--- src/rtl/tiny45_mem_arbiter_pkg.sv ---
// Shared types for the tiny45 memory arbiter: FSM state encoding, access size
// codes and the mapping from access size to memory transaction length.
package tiny45_mem_pkg;

    typedef enum logic [1:0] {
        ST_IDLE   = 2'd0,
        ST_IFETCH = 2'd1,
        ST_DREAD  = 2'd2,
        ST_DWRITE = 2'd3
    } arb_state_e;

    localparam logic [1:0] SIZE_BYTE = 2'b00;
    localparam logic [1:0] SIZE_HALF = 2'b01;
    localparam logic [1:0] SIZE_WORD = 2'b10;

    localparam logic [3:0] FETCH_NIBBLES = 4'd8;

    // Code 11 is not a legal size and is widened to a word access.
    function automatic logic [3:0] size_to_nibbles(input logic [1:0] size);
        case (size)
            SIZE_BYTE: return 4'd2;
            SIZE_HALF: return 4'd4;
            default:   return 4'd8;
        endcase
    endfunction

endpackage

--- src/rtl/tiny45_mem_arbiter_if.sv ---
// Bundle of fetch, load/store and memory-port signals around the arbiter.
// The master modport is the arbiter's view; slave is the surrounding system.
interface tiny45_mem_arbiter_if #(parameter int ADDR_BITS = 28);

    logic                 instr_req;
    logic [ADDR_BITS-1:0] instr_addr;
    logic                 instr_flush;
    logic                 instr_gnt;
    logic [3:0]           instr_rdata;
    logic                 instr_rvalid;

    logic                 data_req;
    logic [ADDR_BITS-1:0] data_addr;
    logic                 data_write;
    logic [1:0]           data_size;
    logic [3:0]           data_wdata;
    logic                 data_wready;
    logic                 data_gnt;
    logic [3:0]           data_rdata;
    logic                 data_rvalid;
    logic                 data_done;

    logic                 mem_start;
    logic [ADDR_BITS-1:0] mem_addr;
    logic                 mem_write;
    logic [3:0]           mem_nibbles;
    logic [3:0]           mem_wdata;
    logic                 mem_wready;
    logic [3:0]           mem_rdata;
    logic                 mem_rvalid;

    modport master (
        input  instr_req, instr_addr, instr_flush,
        output instr_gnt, instr_rdata, instr_rvalid,
        input  data_req, data_addr, data_write, data_size, data_wdata,
        output data_wready, data_gnt, data_rdata, data_rvalid, data_done,
        output mem_start, mem_addr, mem_write, mem_nibbles, mem_wdata,
        input  mem_wready, mem_rdata, mem_rvalid
    );

    modport slave (
        output instr_req, instr_addr, instr_flush,
        input  instr_gnt, instr_rdata, instr_rvalid,
        output data_req, data_addr, data_write, data_size, data_wdata,
        input  data_wready, data_gnt, data_rdata, data_rvalid, data_done,
        input  mem_start, mem_addr, mem_write, mem_nibbles, mem_wdata,
        output mem_wready, mem_rdata, mem_rvalid
    );

endinterface

--- src/rtl/tiny45_mem_arbiter.sv ---
// Arbitrates fetch and load/store requests onto one nibble-serial memory port
// and steers read/write nibbles between memory and the winning requester.
//
//   state     | meaning
//   ----------+-----------------------------------------------------------
//   ST_IDLE   | no transaction; arbitrate between pending requests
//   ST_IFETCH | 8-nibble instruction read in flight (may be flushed)
//   ST_DREAD  | load in flight, nibbles steered to data_rdata
//   ST_DWRITE | store in flight, data_wdata steered to memory
module tiny45_mem_arbiter
    import tiny45_mem_pkg::*;
#(
    parameter int ADDR_BITS = 28
) (
    input logic                 clk,
    input logic                 rstn,
    tiny45_mem_arbiter_if.master bus
);

    arb_state_e           state_q, state_d;
    logic                 last_data_q;
    logic                 flushed_q;
    logic [3:0]           cnt_q;
    logic [3:0]           nibbles_q;
    logic [ADDR_BITS-1:0] addr_q;
    logic                 write_q;
    logic                 start_q;
    logic                 instr_gnt_q;
    logic                 data_gnt_q;

    logic instr_req_eff;
    logic data_win;
    logic instr_win;
    logic hs;
    logic last_hs;
    logic instr_rvalid;
    logic data_rvalid;
    logic data_wready;
    logic data_done;

    // Data normally wins, but never twice in a row while a fetch waits.
    assign instr_req_eff = bus.instr_req && !bus.instr_flush;
    assign data_win      = bus.data_req && (!last_data_q || !instr_req_eff);
    assign instr_win     = !data_win && instr_req_eff;

    always_comb begin
        hs = 1'b0;
        case (state_q)
            ST_IFETCH, ST_DREAD: hs = bus.mem_rvalid;
            ST_DWRITE:           hs = bus.mem_wready;
            default:             hs = 1'b0;
        endcase
    end

    assign last_hs = hs && (cnt_q == nibbles_q - 4'd1);

    always_ff @(posedge clk or negedge rstn) begin
        if (!rstn) state_q <= ST_IDLE;
        else       state_q <= state_d;
    end

    always_comb begin
        state_d = state_q;
        case (state_q)
            ST_IDLE: begin
                if (data_win)       state_d = bus.data_write ? ST_DWRITE : ST_DREAD;
                else if (instr_win) state_d = ST_IFETCH;
            end
            default: begin
                if (last_hs) state_d = ST_IDLE;
            end
        endcase
    end

    always_comb begin
        instr_rvalid = 1'b0;
        data_rvalid  = 1'b0;
        data_wready  = 1'b0;
        data_done    = 1'b0;
        case (state_q)
            ST_IFETCH: instr_rvalid = bus.mem_rvalid && !flushed_q && !bus.instr_flush;
            ST_DREAD: begin
                data_rvalid = bus.mem_rvalid;
                data_done   = last_hs;
            end
            ST_DWRITE: begin
                data_wready = bus.mem_wready;
                data_done   = last_hs;
            end
            default: ;
        endcase
    end

    // Transaction attributes are captured at grant and held for the memory.
    always_ff @(posedge clk or negedge rstn) begin
        if (!rstn) begin
            last_data_q <= 1'b0;
            flushed_q   <= 1'b0;
            cnt_q       <= 4'd0;
            nibbles_q   <= 4'd0;
            addr_q      <= '0;
            write_q     <= 1'b0;
            start_q     <= 1'b0;
            instr_gnt_q <= 1'b0;
            data_gnt_q  <= 1'b0;
        end else begin
            start_q     <= 1'b0;
            instr_gnt_q <= 1'b0;
            data_gnt_q  <= 1'b0;
            if (state_q == ST_IDLE) begin
                flushed_q <= 1'b0;
                if (data_win || instr_win) begin
                    start_q     <= 1'b1;
                    instr_gnt_q <= instr_win;
                    data_gnt_q  <= data_win;
                    last_data_q <= data_win;
                    cnt_q       <= 4'd0;
                    addr_q      <= data_win ? bus.data_addr : bus.instr_addr;
                    write_q     <= data_win && bus.data_write;
                    nibbles_q   <= data_win ? size_to_nibbles(bus.data_size) : FETCH_NIBBLES;
                end
            end else begin
                if (hs) cnt_q <= cnt_q + 4'd1;
                if (state_q == ST_IFETCH && bus.instr_flush) flushed_q <= 1'b1;
            end
        end
    end

    assign bus.instr_gnt    = instr_gnt_q;
    assign bus.data_gnt     = data_gnt_q;
    assign bus.mem_start    = start_q;
    assign bus.mem_addr     = addr_q;
    assign bus.mem_write    = write_q;
    assign bus.mem_nibbles  = nibbles_q;
    assign bus.mem_wdata    = bus.data_wdata;
    assign bus.instr_rdata  = bus.mem_rdata;
    assign bus.data_rdata   = bus.mem_rdata;
    assign bus.instr_rvalid = instr_rvalid;
    assign bus.data_rvalid  = data_rvalid;
    assign bus.data_wready  = data_wready;
    assign bus.data_done    = data_done;

endmodule

--- src/flat_wrapper.sv ---
// flat-port wrapper written by rule: the top's interface ports become plain ports
module tiny45_mem_arbiter_flat import tiny45_mem_pkg::*;
#(
    parameter int ADDR_BITS = 28
)
  (clk, rstn, bus_instr_req, bus_instr_addr, bus_instr_flush, bus_instr_gnt, bus_instr_rdata, bus_instr_rvalid, bus_data_req, bus_data_addr, bus_data_write, bus_data_size, bus_data_wdata, bus_data_wready, bus_data_gnt, bus_data_rdata, bus_data_rvalid, bus_data_done, bus_mem_start, bus_mem_addr, bus_mem_write, bus_mem_nibbles, bus_mem_wdata, bus_mem_wready, bus_mem_rdata, bus_mem_rvalid);
  tiny45_mem_arbiter_if #(.ADDR_BITS(ADDR_BITS)) bus_i ();
  input logic clk;
  input logic rstn;
  input wire logic [$bits(bus_i.instr_req)-1:0] bus_instr_req;
  input wire logic [$bits(bus_i.instr_addr)-1:0] bus_instr_addr;
  input wire logic [$bits(bus_i.instr_flush)-1:0] bus_instr_flush;
  output wire logic [$bits(bus_i.instr_gnt)-1:0] bus_instr_gnt;
  output wire logic [$bits(bus_i.instr_rdata)-1:0] bus_instr_rdata;
  output wire logic [$bits(bus_i.instr_rvalid)-1:0] bus_instr_rvalid;
  input wire logic [$bits(bus_i.data_req)-1:0] bus_data_req;
  input wire logic [$bits(bus_i.data_addr)-1:0] bus_data_addr;
  input wire logic [$bits(bus_i.data_write)-1:0] bus_data_write;
  input wire logic [$bits(bus_i.data_size)-1:0] bus_data_size;
  input wire logic [$bits(bus_i.data_wdata)-1:0] bus_data_wdata;
  output wire logic [$bits(bus_i.data_wready)-1:0] bus_data_wready;
  output wire logic [$bits(bus_i.data_gnt)-1:0] bus_data_gnt;
  output wire logic [$bits(bus_i.data_rdata)-1:0] bus_data_rdata;
  output wire logic [$bits(bus_i.data_rvalid)-1:0] bus_data_rvalid;
  output wire logic [$bits(bus_i.data_done)-1:0] bus_data_done;
  output wire logic [$bits(bus_i.mem_start)-1:0] bus_mem_start;
  output wire logic [$bits(bus_i.mem_addr)-1:0] bus_mem_addr;
  output wire logic [$bits(bus_i.mem_write)-1:0] bus_mem_write;
  output wire logic [$bits(bus_i.mem_nibbles)-1:0] bus_mem_nibbles;
  output wire logic [$bits(bus_i.mem_wdata)-1:0] bus_mem_wdata;
  input wire logic [$bits(bus_i.mem_wready)-1:0] bus_mem_wready;
  input wire logic [$bits(bus_i.mem_rdata)-1:0] bus_mem_rdata;
  input wire logic [$bits(bus_i.mem_rvalid)-1:0] bus_mem_rvalid;
  assign bus_i.instr_req = bus_instr_req;
  assign bus_i.instr_addr = bus_instr_addr;
  assign bus_i.instr_flush = bus_instr_flush;
  assign bus_instr_gnt = bus_i.instr_gnt;
  assign bus_instr_rdata = bus_i.instr_rdata;
  assign bus_instr_rvalid = bus_i.instr_rvalid;
  assign bus_i.data_req = bus_data_req;
  assign bus_i.data_addr = bus_data_addr;
  assign bus_i.data_write = bus_data_write;
  assign bus_i.data_size = bus_data_size;
  assign bus_i.data_wdata = bus_data_wdata;
  assign bus_data_wready = bus_i.data_wready;
  assign bus_data_gnt = bus_i.data_gnt;
  assign bus_data_rdata = bus_i.data_rdata;
  assign bus_data_rvalid = bus_i.data_rvalid;
  assign bus_data_done = bus_i.data_done;
  assign bus_mem_start = bus_i.mem_start;
  assign bus_mem_addr = bus_i.mem_addr;
  assign bus_mem_write = bus_i.mem_write;
  assign bus_mem_nibbles = bus_i.mem_nibbles;
  assign bus_mem_wdata = bus_i.mem_wdata;
  assign bus_i.mem_wready = bus_mem_wready;
  assign bus_i.mem_rdata = bus_mem_rdata;
  assign bus_i.mem_rvalid = bus_mem_rvalid;
  tiny45_mem_arbiter #(.ADDR_BITS(ADDR_BITS)) u_core (.clk(clk), .rstn(rstn), .bus(bus_i));
endmodule
--- config.mk ---
export PLATFORM = asap7
export DESIGN_NAME = tiny45_mem_arbiter_flat
export DESIGN_NICKNAME = d
export VERILOG_FILES = /design/src/rtl/tiny45_mem_arbiter_pkg.sv /design/src/rtl/tiny45_mem_arbiter_if.sv /design/src/rtl/tiny45_mem_arbiter.sv /design/src/flat_wrapper.sv
export SDC_FILE = /design/constraint.sdc
export NUM_CORES = 1
export LEC_CHECK = 0
export ABC_AREA = 1
export BUFFER_PORTS_ARGS = -buffer_cell BUFx3_ASAP7_75t_R
export CAP_MARGIN = 10
export CORE_ASPECT_RATIO = 2
export CORE_MARGIN = 3
export CORE_UTILIZATION = 53
export CORNER = BC
export CTS_CLUSTER_SIZE = 28
export DETAILED_ROUTE_END_ITERATION = 7
export HOLD_SLACK_MARGIN = 5.0
export PLACE_DENSITY = 0.95
export SYNTH_ARGS = -nofsm -noshare
export SYNTH_HDL_FRONTEND = slang
export SYNTH_SLANG_ARGS = --single-unit
export TNS_END_PERCENT = 1
--- constraint.sdc ---
# times in ps, capacitances in fF
create_clock -name clk -period 370 [get_ports clk]
set_clock_uncertainty 5 [all_clocks]
set_input_delay 74 -clock clk [delete_from_list [all_inputs] [get_ports clk]]
set_output_delay 74 -clock clk [all_outputs]
set_load 5 [all_outputs]
==> impl_metrics.py, run 1 <==
metrics = {
    "grt": {
        "grt_pass1_wl_um": 1540,
        "grt_use_total_pct": 5.75,
        "grt_pass1_vias": 2901,
        "grt-ovfl-total": 0,
        "grt_max_degree": 44,
    },
    "floorplan": {
        "die_area_um2": 215,
        "core_um2": 69.0,
        "die_h_um": 17.9,
        "io_pins": 126,
        "start_util_pct": 54.8,
        "num_rows": 43,
        "die_x_um": 12.0,
    },
    "routing": {
        "drc_errors": 0,
        "wl_m2_um": 231,
        "post_drt_wl_per_cell_um": 2.11,
        "firstDrtPassIters": 2,
        "vias_per_cell": 5.74,
        "wl_m3_um": 449,
        "drt_iter0_markers": 76,
        "via_count": 2793,
        "ant_nets": 0,
        "m4_length_um": 146,
        "totalWireLength_um": 1030,
    },
    "pwr": {
        "p_leak_nw": 23.7,
        "switching_share_pct": 46.5,
        "power_frac_clock_pct": 8.9,
        "p_per_area_nw_per_um2": 23500,
        "vdd_drop_max_v": 0.00667,
        "p_sw_w": 0.000541,
        "total_power_w": 0.00117,
        "pwr-share-comb_pct": 58.6,
        "internal-power_w": 0.000624,
        "sequentialPowerShare_pct": 32.5,
    },
    "timing": {
        "maxSlewViolCount": 0,
        "setup_tns_ps": 0,
        "setup_viol": 0,
        "period_needed_ps": 290,
        "slew_headroom_pct": 61.2,
        "rsz0062_at_grt": "no",
        "fin_ws_ps": 79.5,
        "fmax_ghz": 3.44,
        "fin_hold_ws_ps": 31.6,
        "min_period_over_period_pct": 78.5,
        "hold_viol": 0,
        "max_slew.worst_pin.slew_ps": 124,
    },
    "yosys": {
        "synthesis.area_um2": 37.8,
        "synth_top_area_share_pct": 43.1,
        "synth_ff_type": "DFFASRHQNx1",
        "async_reset_ff_share_pct": 100,
        "synth_seq_cells": 43,
        "synth.area.top_cells": "DFFASRHQNx1 43%, AOI22x1 11%, AOI21x1 10%",
        "yosys.cell_types.count": 29,
        "synth_cells": 270,
        "yosysTopAreaCell": "DFFASRHQNx1",
        "synth_warnings": 1,
        "syn_area_per_cell_um2": 0.140,
        "ys_seq_area_share_pct": 43.1,
    },
    "worst_setup_path": {
        "crit_start": "u_core.state_q[1]$_DFFE_PN0P_",
        "cp-end-kind": "output port",
        "path_max_fanout": 6,
        "cp-start-kind": "register",
        "cpMaxStageDelayCell": "DFFASRHQNx1",
        "cp_cell_sequence": "NOR2x1 -> NAND2x1 -> INVx1 -> NOR2x1 -> NOR2x1 -> AND3x1 -> BUFx3",
        "path_class": "reg -> out",
        "r2r_start": "u_core.state_q[1]$_DFFE_PN0P_",
        "cp.required_ps": 291,
        "crit_top_cell": "NOR2x1",
        "critPathMaxStageDelay_ps": 63,
        "arrival_ps": 211,
    },
    "clock_tree": {
        "cts_made_buffers": 5,
        "cts_tree": "built",
        "clock_latency_ps": 43,
        "postCtsSetupRepairBufs": 0,
        "postCtsHoldBufs": 0,
        "cts_buffer_depth": 2,
        "cts_root_buf": "BUFx4",
        "clk_pin_slew_ps": 20,
        "cts_sinks": 43,
        "cts_max_level": 2,
        "cts_resized": 0,
    },
    "layout": {
        "drive_gt1_share_pct": 33.7,
        "diodes": 0,
        "layout.nets": 474,
        "postLayoutCellArea_um2": 49.7,
        "syn2layout_area_growth_pct": 31.4,
    },
    "placement": {
        "gp_congestion": 0.534,
        "dpl_worst_slack_ps": 110,
        "numPortBuffers": 104,
        "hpwl_um": 887,
        "placed_area_um2": 48.9,
    },
    "job": {
        "max_cap_violations": 0,
    },
    "status": {
        "outcome": "completed",
    },
    "worst_hold_path": {
        "worstHoldPathType": "in -> async",
    },
}
-- synthesized netlist by cell type (2+ instances only) --
cell type and number:
AND2x2 3, AND3x1 4, AO21x1 8, AOI21x1 34
AOI22x1 29, BUFx12f 2, BUFx2 15, BUFx3 5
BUFx4f 2, BUFx6f 3, DFFASRHQNx1 43, INVx1 48
NAND2x1 38, NOR2x1 11, OA21x2 3, OAI21x1 6
XNOR2x2 2, XOR2x2 3
-- logic make-up (layout without fill, tap and decap cells) --
family / after synthesis / after routing / synth area share, %
XOR/XNOR: 5 / 5 / 2.12
other: 2 / 44 / 0.231
buffers and inverters: 78 / 167 / 13.3
flip-flops: 43 / 43 / 43.1
AO/OA/AOI/OAI: 81 / 81 / 26.5
AND/OR/NAND/NOR: 61 / 61 / 14.7
-- through the flow --
| step | cells | utilization (%) |
|---|---|---|
| 2_1_floorplan | 312 | - |
| 3_3_place_gp | 479 | 70.9 |
| 3_5_place_dp | 479 | 70.9 |
| 4_1_cts | 487 | 72.0 |
| 5_1_grt | 487 | 72.0 |
| 6_report | 487 | 72.0 |
-- worst max-delay path: cells and delay by family (launching register included) --
kind,cells,cell delay [ps]
AND/OR/NAND/NOR,5,75
flip-flops,1,63
buffers and inverters,2,28
-- sequential cells by signal, indices dropped and copies added, names as in the netlist --
| signal | count |
|---|---|
| u_core.bus.mem_nibbles | 3 |
| u_core.flushed_q | 1 |
| u_core.state_q | 2 |
| u_core.bus.instr_gnt | 1 |
| u_core.cnt_q | 4 |
| u_core.bus.mem_write | 1 |
| u_core.last_data_q | 1 |
| u_core.bus.mem_start | 1 |
| u_core.bus.data_gnt | 1 |
| u_core.bus.mem_addr | 28 |
-- worst paths after layout --
check	endpoint	slack [ps]	cells past startpoint
setup / recovery	bus_data_done	80	7
hold / removal	u_core.bus.mem_start$_DFF_PN0_	32	1
setup reg to reg	u_core.bus.mem_addr[20]$_DFFE_PN0P_	131	6
hold reg to reg	u_core.bus.mem_addr[6]$_DFFE_PN0P_	34	1
max in group asynchronous	u_core.bus.mem_addr[8]$_DFFE_PN0P_	298	1
min in group clk	u_core.bus.mem_addr[6]$_DFFE_PN0P_	34	1
-- power groups by stage --
stage / clock network [W] / logic [W] / registers [W]
CTS: 0.000105 / 0.000689 / 0.000379
floorplan: 0 / 0.000549 / 0.000371
global placement: 0 / 0.000681 / 0.000383
global route: 0.000110 / 0.000714 / 0.000385
detailed placement: 0 / 0.000687 / 0.000384
finish: 0.000104 / 0.000683 / 0.000379
-- placed cells by master (no fill, tap or decap), types with 3 or more instances in the layout --
master	Yosys	routed
XOR2x2	3	3
AND3x1	4	4
OAI21x1	6	6
AOI22x1	29	29
NOR2x1	11	11
AND2x2	3	3
DFFASRHQNx1	43	43
BUFx3	5	108
NAND2x1	38	38
OA21x2	3	3
AOI21x1	34	34
AO21x1	8	7
TIEHIx1	1	43
INVx1	48	48
BUFx4	0	5
-- final cells by class --
cell class	count	area, um2
Fill cell	374	19.3
Multi-Input combinational cell	147	16.4
Sequential cell	43	16.3
Timing Repair Buffer	108	9.45
Tap cell	86	2.51
Inverter	51	2.32
Tie cell	44	1.92
Clock buffer	5	0.510
Clock inverter	3	0.277
-- routing by layer --
layer  track usage [%]  share of wire, %
M5                6.72                19
M3                10.9                44
M6                   0                 0
M2                7.19                23
M7                   0                 0
M4                4.08                14
Power figures use the tool's default switching activity.
==> inputs of run 2 (changes only) <==
Settings changed: CORE_UTILIZATION 53 to 50, PLACE_DENSITY 0.95 to 0.92.
Clock period 370 ps to 280 ps, I/O delays scaled along.
==> run 2 against run 1 <==
Effect of this change: sequential power rose by 32%; largest power group unchanged; wire length shrank 1.2%; global-route usage down 0.12 points.
==> impl_metrics.py, run 2 (synthesis results as in run 1) <==
metrics = {
    "routing": {
        "wl_m2_um": 239,
        "wl_m3_um": 446,
        "post_drt_wl_per_cell_um": 2.07,
        "vias_per_cell": 5.63,
        "firstDrtPassIters": 2,
        "m4_length_um": 145,
        "via_count": 2754,
        "ant_nets": 0,
        "drc_errors": 0,
        "totalWireLength_um": 1010,
        "drt_iter0_markers": 65,
    },
    "layout": {
        "drive_gt1_share_pct": 33.7,
        "mostFrequentLayoutCells": "106 x BUFx3, 48 x INVx1, 43 x DFFASRHQNx1, 43 x TIEHIx1, 38 x NAND2x1",
        "diodes": 0,
        "largest_reg_flops": 28,
        "final_common_cell": "BUFx3",
        "syn2layout_area_growth_pct": 32.8,
        "layoutNonFillerInstCount": 489,
        "layout.nets": 474,
        "fillers": 383,
    },
    "worst_setup_path": {
        "crit_top_cell": "NOR2x1",
        "arrival_ps": 210,
        "crit_start": "u_core.state_q[1]$_DFFE_PN0P_",
        "r2r_start": "u_core.state_q[1]$_DFFE_PN0P_",
        "r2r-end": "u_core.bus.mem_addr[10]$_DFFE_PN0P_",
        "cp_cell_sequence": "NOR2x1 -> NAND2x1 -> INVx1 -> NOR2x1 -> NOR2x1 -> AND3x1 -> BUFx3",
        "critPathTopFamily": "simple AND/OR/NAND/NOR gates",
        "path_max_fanout": 6,
        "cpMaxStageDelayCell": "DFFASRHQNx1",
        "cp-end-kind": "output port",
        "worst-path-buf-inv": 2,
        "cp-start-kind": "register",
        "ff2ff_path_depth": 6,
        "cp.required_ps": 219,
        "endpoint": "bus_data_done",
        "critPathMaxStageDelay_ps": 62,
        "r2r_slack_ps": 42,
        "path_class": "reg -> out",
        "cp.depth": 7,
    },
    "clock_tree": {
        "cts_tree": "built",
        "clk_pin_slew_ps": 19,
        "cts_max_level": 2,
        "clock_latency_ps": 43,
        "cts_sinks": 43,
        "cts_root_buf": "BUFx4",
        "cts_made_buffers": 5,
        "postCtsHoldBufs": 0,
        "cts_resized": 0,
        "cts_buffer_depth": 2,
        "postCtsSetupRepairBufs": 0,
    },
    "timing": {
        "maxSlewViolCount": 0,
        "fmax_ghz": 3.69,
        "min_period_over_period_pct": 96.8,
        "hold_viol": 0,
        "rsz0062_at_grt": "no",
        "fin_ws_ps": 9.10,
        "setup_tns_ps": 0,
        "fin_hold_ws_ps": 11.4,
        "slew_headroom_pct": 64.2,
        "max_slew.worst_pin.slew_ps": 115,
        "setup_viol": 0,
        "period_needed_ps": 271,
    },
    "floorplan": {
        "die_x_um": 12.1,
        "io_pins": 126,
        "die_area_um2": 222,
        "die_h_um": 18.3,
        "start_util_pct": 52.2,
        "core_um2": 72.5,
        "num_rows": 44,
    },
    "placement": {
        "dp.cells": 481,
        "gp_congestion": 0.518,
        "dpl_worst_slack_ps": 57.8,
        "numPortBuffers": 104,
        "hpwl_um": 872,
    },
    "grt": {
        "grt_pass1_vias": 2875,
        "grt-ovfl-total": 0,
        "grt_pass1_wl_um": 1550,
        "grt_use_total_pct": 5.63,
        "grt_max_degree": 44,
    },
    "pwr": {
        "p_per_area_nw_per_um2": 31100,
        "p_leak_nw": 24.5,
        "vdd_drop_max_v": 0.00651,
    },
    "job": {
        "max_cap_violations": 0,
    },
    "status": {
        "outcome": "completed",
    },
    "worst_hold_path": {
        "worstHoldPathType": "in -> async",
    },
}
[run 2: where the power goes]
group	switching (W)	total, W	leakage, nW	internal [W]
combinational	0.000527	0.000914	18.7	0.000387
clock	0.0000784	0.000145	0.658	0.0000664
sequential	0.000103	0.000501	5.10	0.000398
total	0.000709	0.00156	24.5	0.000851
[run 2: area by class of cell]
| cell class | count | area, um2 | share of cell area, % |
|---|---|---|---|
| Multi-Input combinational cell | 147 | 16.4 | 32.6 |
| Sequential cell | 43 | 16.3 | 32.5 |
| Timing Repair Buffer | 108 | 9.86 | 19.6 |
| Tap cell | 88 | 2.57 | 5.11 |
| Inverter | 51 | 2.32 | 4.62 |
| Tie cell | 44 | 1.92 | 3.83 |
| Clock buffer | 7 | 0.758 | 1.51 |
| Clock inverter | 1 | 0.102 | 0.203 |
[run 2: worst min-delay path by stage]
| stage | startpoint | end | slack, ps | depth (start not counted) |
|---|---|---|---|---|
| global placement | u_core.bus.mem_addr[4]$_DFFE_PN0P_ | u_core.bus.mem_addr[4]$_DFFE_PN0P_ | 34 | 1 |
| CTS | bus_data_write | u_core.bus.mem_write$_DFFE_PN0P_ | 18 | 2 |
| finish | rstn | u_core.cnt_q[0]$_DFFE_PN0P_ | 11 | 1 |
| floorplan | u_core.bus.mem_addr[0]$_DFFE_PN0P_ | u_core.bus.mem_addr[0]$_DFFE_PN0P_ | 33 | 1 |
| global route | rstn | u_core.cnt_q[0]$_DFFE_PN0P_ | 10 | 1 |
| detailed placement | u_core.bus.mem_addr[3]$_DFFE_PN0P_ | u_core.bus.mem_addr[3]$_DFFE_PN0P_ | 34 | 1 |
[run 2: worst reg2reg max path, delay by kind of cell (launching register included)]
family                 cells  stage delay [ps]
AO/OA/AOI/OAI              3               87
flip-flops                 1               62
buffers and inverters      2               43
AND/OR/NAND/NOR            1               28
[run 2: per-layer routing]
metal | global-route usage (%) | vias to the layer above | share of wire [%]
M1 | - | 1063 | -
M2 | 7.52 | 1432 | 24
M3 | 10.5 | 161 | 44
M4 | 4.06 | 98 | 14
M5 | 6.04 | 0 | 18
M6 | 0 | 0 | 0
M7 | 0 | - | 0
[run 2: stage by stage]
stage	instance area, um2	utilization [%]	total power, W
2_1_floorplan	39.6	-	0.00122
3_3_place_gp	49.4	68.1	0.00142
3_5_place_dp	49.4	68.1	0.00143
4_1_cts	50.2	69.3	0.00157
5_1_grt	50.2	69.3	0.00162
6_report	50.2	69.3	0.00156
==> inputs of run 3 (changes only) <==
Settings changed: PLACE_DENSITY 0.92 to 0.91.
==> run 3 against run 2 <==
Effect of this change: worst setup slack got worse by 0.32 ps; utilization fell by 0.22 points; flip-flop and latch count did not move; fmax fell by 0.12%; global-route usage fell by 0.19 points; first-iteration DRC count rose by 9.2%; sequential power barely moved; non-clock buffer count did not move.
==> impl_metrics.py, run 3 (synthesis results as in run 1) <==
metrics = {
    "floorplan": {
        "start_util_pct": 52.2,
        "io_pins": 126,
        "die_area_um2": 222,
        "core_um2": 72.5,
        "die_x_um": 12.1,
        "num_rows": 44,
        "die_h_um": 18.3,
    },
    "timing": {
        "maxSlewViolCount": 0,
        "rsz0062_at_grt": "no",
        "slew_headroom_pct": 66.2,
        "fmax_ghz": 3.69,
        "period_needed_ps": 271,
        "fin_hold_ws_ps": 16.1,
        "min_period_over_period_pct": 96.9,
        "setup_viol": 0,
        "hold_viol": 0,
        "max_slew.worst_pin.slew_ps": 108,
        "setup_tns_ps": 0,
    },
    "routing": {
        "totalWireLength_um": 1010,
        "vias_per_cell": 5.63,
        "drt_iter0_markers": 71,
        "ant_nets": 0,
        "firstDrtPassIters": 4,
        "drc_errors": 0,
        "post_drt_wl_per_cell_um": 2.06,
        "via_count": 2752,
    },
    "layout": {
        "diodes": 0,
        "mostFrequentLayoutCells": "106 x BUFx3, 48 x INVx1, 43 x DFFASRHQNx1, 43 x TIEHIx1, 38 x NAND2x1",
        "drive_gt1_share_pct": 33.7,
        "final_common_cell": "BUFx3",
        "largest_reg_flops": 28,
        "layout.nets": 474,
        "syn2layout_area_growth_pct": 32.4,
    },
    "placement": {
        "hpwl_um": 863,
        "gp_congestion": 0.508,
        "numPortBuffers": 104,
    },
    "clock_tree": {
        "postCtsSetupRepairBufs": 0,
        "cts_root_buf": "BUFx4",
        "cts_tree": "built",
        "cts_max_level": 2,
        "clk_pin_slew_ps": 19,
        "cts_made_buffers": 5,
        "clock_latency_ps": 43,
        "cts_sinks": 43,
        "cts_resized": 0,
        "cts_buffer_depth": 2,
        "postCtsHoldBufs": 0,
    },
    "status": {
        "outcome": "completed",
    },
    "pwr": {
        "vdd_drop_max_v": 0.00534,
        "p_per_area_nw_per_um2": 31200,
        "p_leak_nw": 24.1,
    },
    "worst_setup_path": {
        "path_max_fanout": 6,
        "arrival_ps": 210,
        "cp-start-kind": "register",
        "cp-end-kind": "output port",
        "cp.required_ps": 219,
        "path_class": "reg -> out",
    },
    "job": {
        "max_cap_violations": 0,
    },
    "grt": {
        "grt_pass1_wl_um": 1490,
        "grt_max_degree": 44,
        "grt_use_total_pct": 5.43,
        "grt-ovfl-total": 0,
        "grt_pass1_vias": 2826,
    },
    "worst_hold_path": {
        "worstHoldPathType": "in -> async",
    },
}
==> run 3: changes by cell type in the layout (fill, tap and decap cells not counted) <==
cell    before  now
BUFx12       0    1
BUFx2        1    0
BUFx24       1    0
BUFx6f       1    2
INVx3        1    2
INVx5        1    0
==> run 3: per-stage QoR <==
| stage | instances | setup slack [ps] | cell area, um2 | power [W] | util, % |
|---|---|---|---|---|---|
| 6_report | 489 | 8.78 | 50.1 | 0.00156 | 69.0 |
| 5_1_grt | 489 | 1.40 | 50.1 | 0.00162 | 69.0 |
| 4_1_cts | 489 | 8.24 | 50.1 | 0.00157 | 69.0 |
| 3_5_place_dp | 481 | 57.3 | 49.1 | 0.00141 | 67.7 |
| 3_3_place_gp | 481 | 60.1 | 49.1 | 0.00140 | 67.7 |
| 2_1_floorplan | 312 | 54.8 | 39.6 | 0.00122 | - |
==> run 3: worst max-delay path, stage by stage, from the launching register on <==
cell and delay (ps):
DFFASRHQNx1 61, NOR2x1 14, NAND2x1 12, INVx1 12
NOR2x1 16, NOR2x1 14, AND3x1 20, BUFx3 17
==> run 3: final timing paths <==
path | start | to | slack [ps] | depth (start not counted)
setup / recovery | u_core.state_q[1]$_DFFE_PN0P_ | bus_data_done | 9 | 7
hold / removal | rstn | u_core.cnt_q[0]$_DFFE_PN0P_ | 16 | 1
setup reg to reg | u_core.state_q[1]$_DFFE_PN0P_ | u_core.bus.mem_addr[0]$_DFFE_PN0P_ | 66 | 6
hold reg to reg | u_core.bus.mem_addr[5]$_DFFE_PN0P_ | u_core.bus.mem_addr[5]$_DFFE_PN0P_ | 35 | 1
max in group asynchronous | rstn | u_core.bus.mem_addr[8]$_DFFE_PN0P_ | 224 | 1
min in group clk | bus_data_write | u_core.bus.mem_write$_DFFE_PN0P_ | 18 | 2
==> run 3: power breakdown <==
part	switching, W	total (W)	internal (W)
Sequential	0.000104	0.000502	0.000398
Clock	0.0000771	0.000162	0.0000847
Combinational	0.000524	0.000897	0.000373
==> run 3: cell type report <==
type | count | area [um2]
tap | 88 | 2.57
multi-input combinational | 147 | 16.4
clock inverter | 1 | 0.0729
inverter | 51 | 2.32
fill | 387 | 22.4
clock buffer | 7 | 0.919
timing repair buffer | 108 | 9.56
sequential | 43 | 16.3
tie | 44 | 1.92
==> run 3: metal layers <==
layer / part of all wire [%] / track usage, % / routed length [um] / vias up
M1: - / - / - / 1063
M7: 0 / 0 / 0 / -
M2: 23 / 6.93 / 228 / 1426
M6: 0 / 0 / 0 / 0
M5: 17 / 5.74 / 173 / 0
M3: 46 / 10.3 / 460 / 169
M4: 14 / 4.24 / 143 / 94
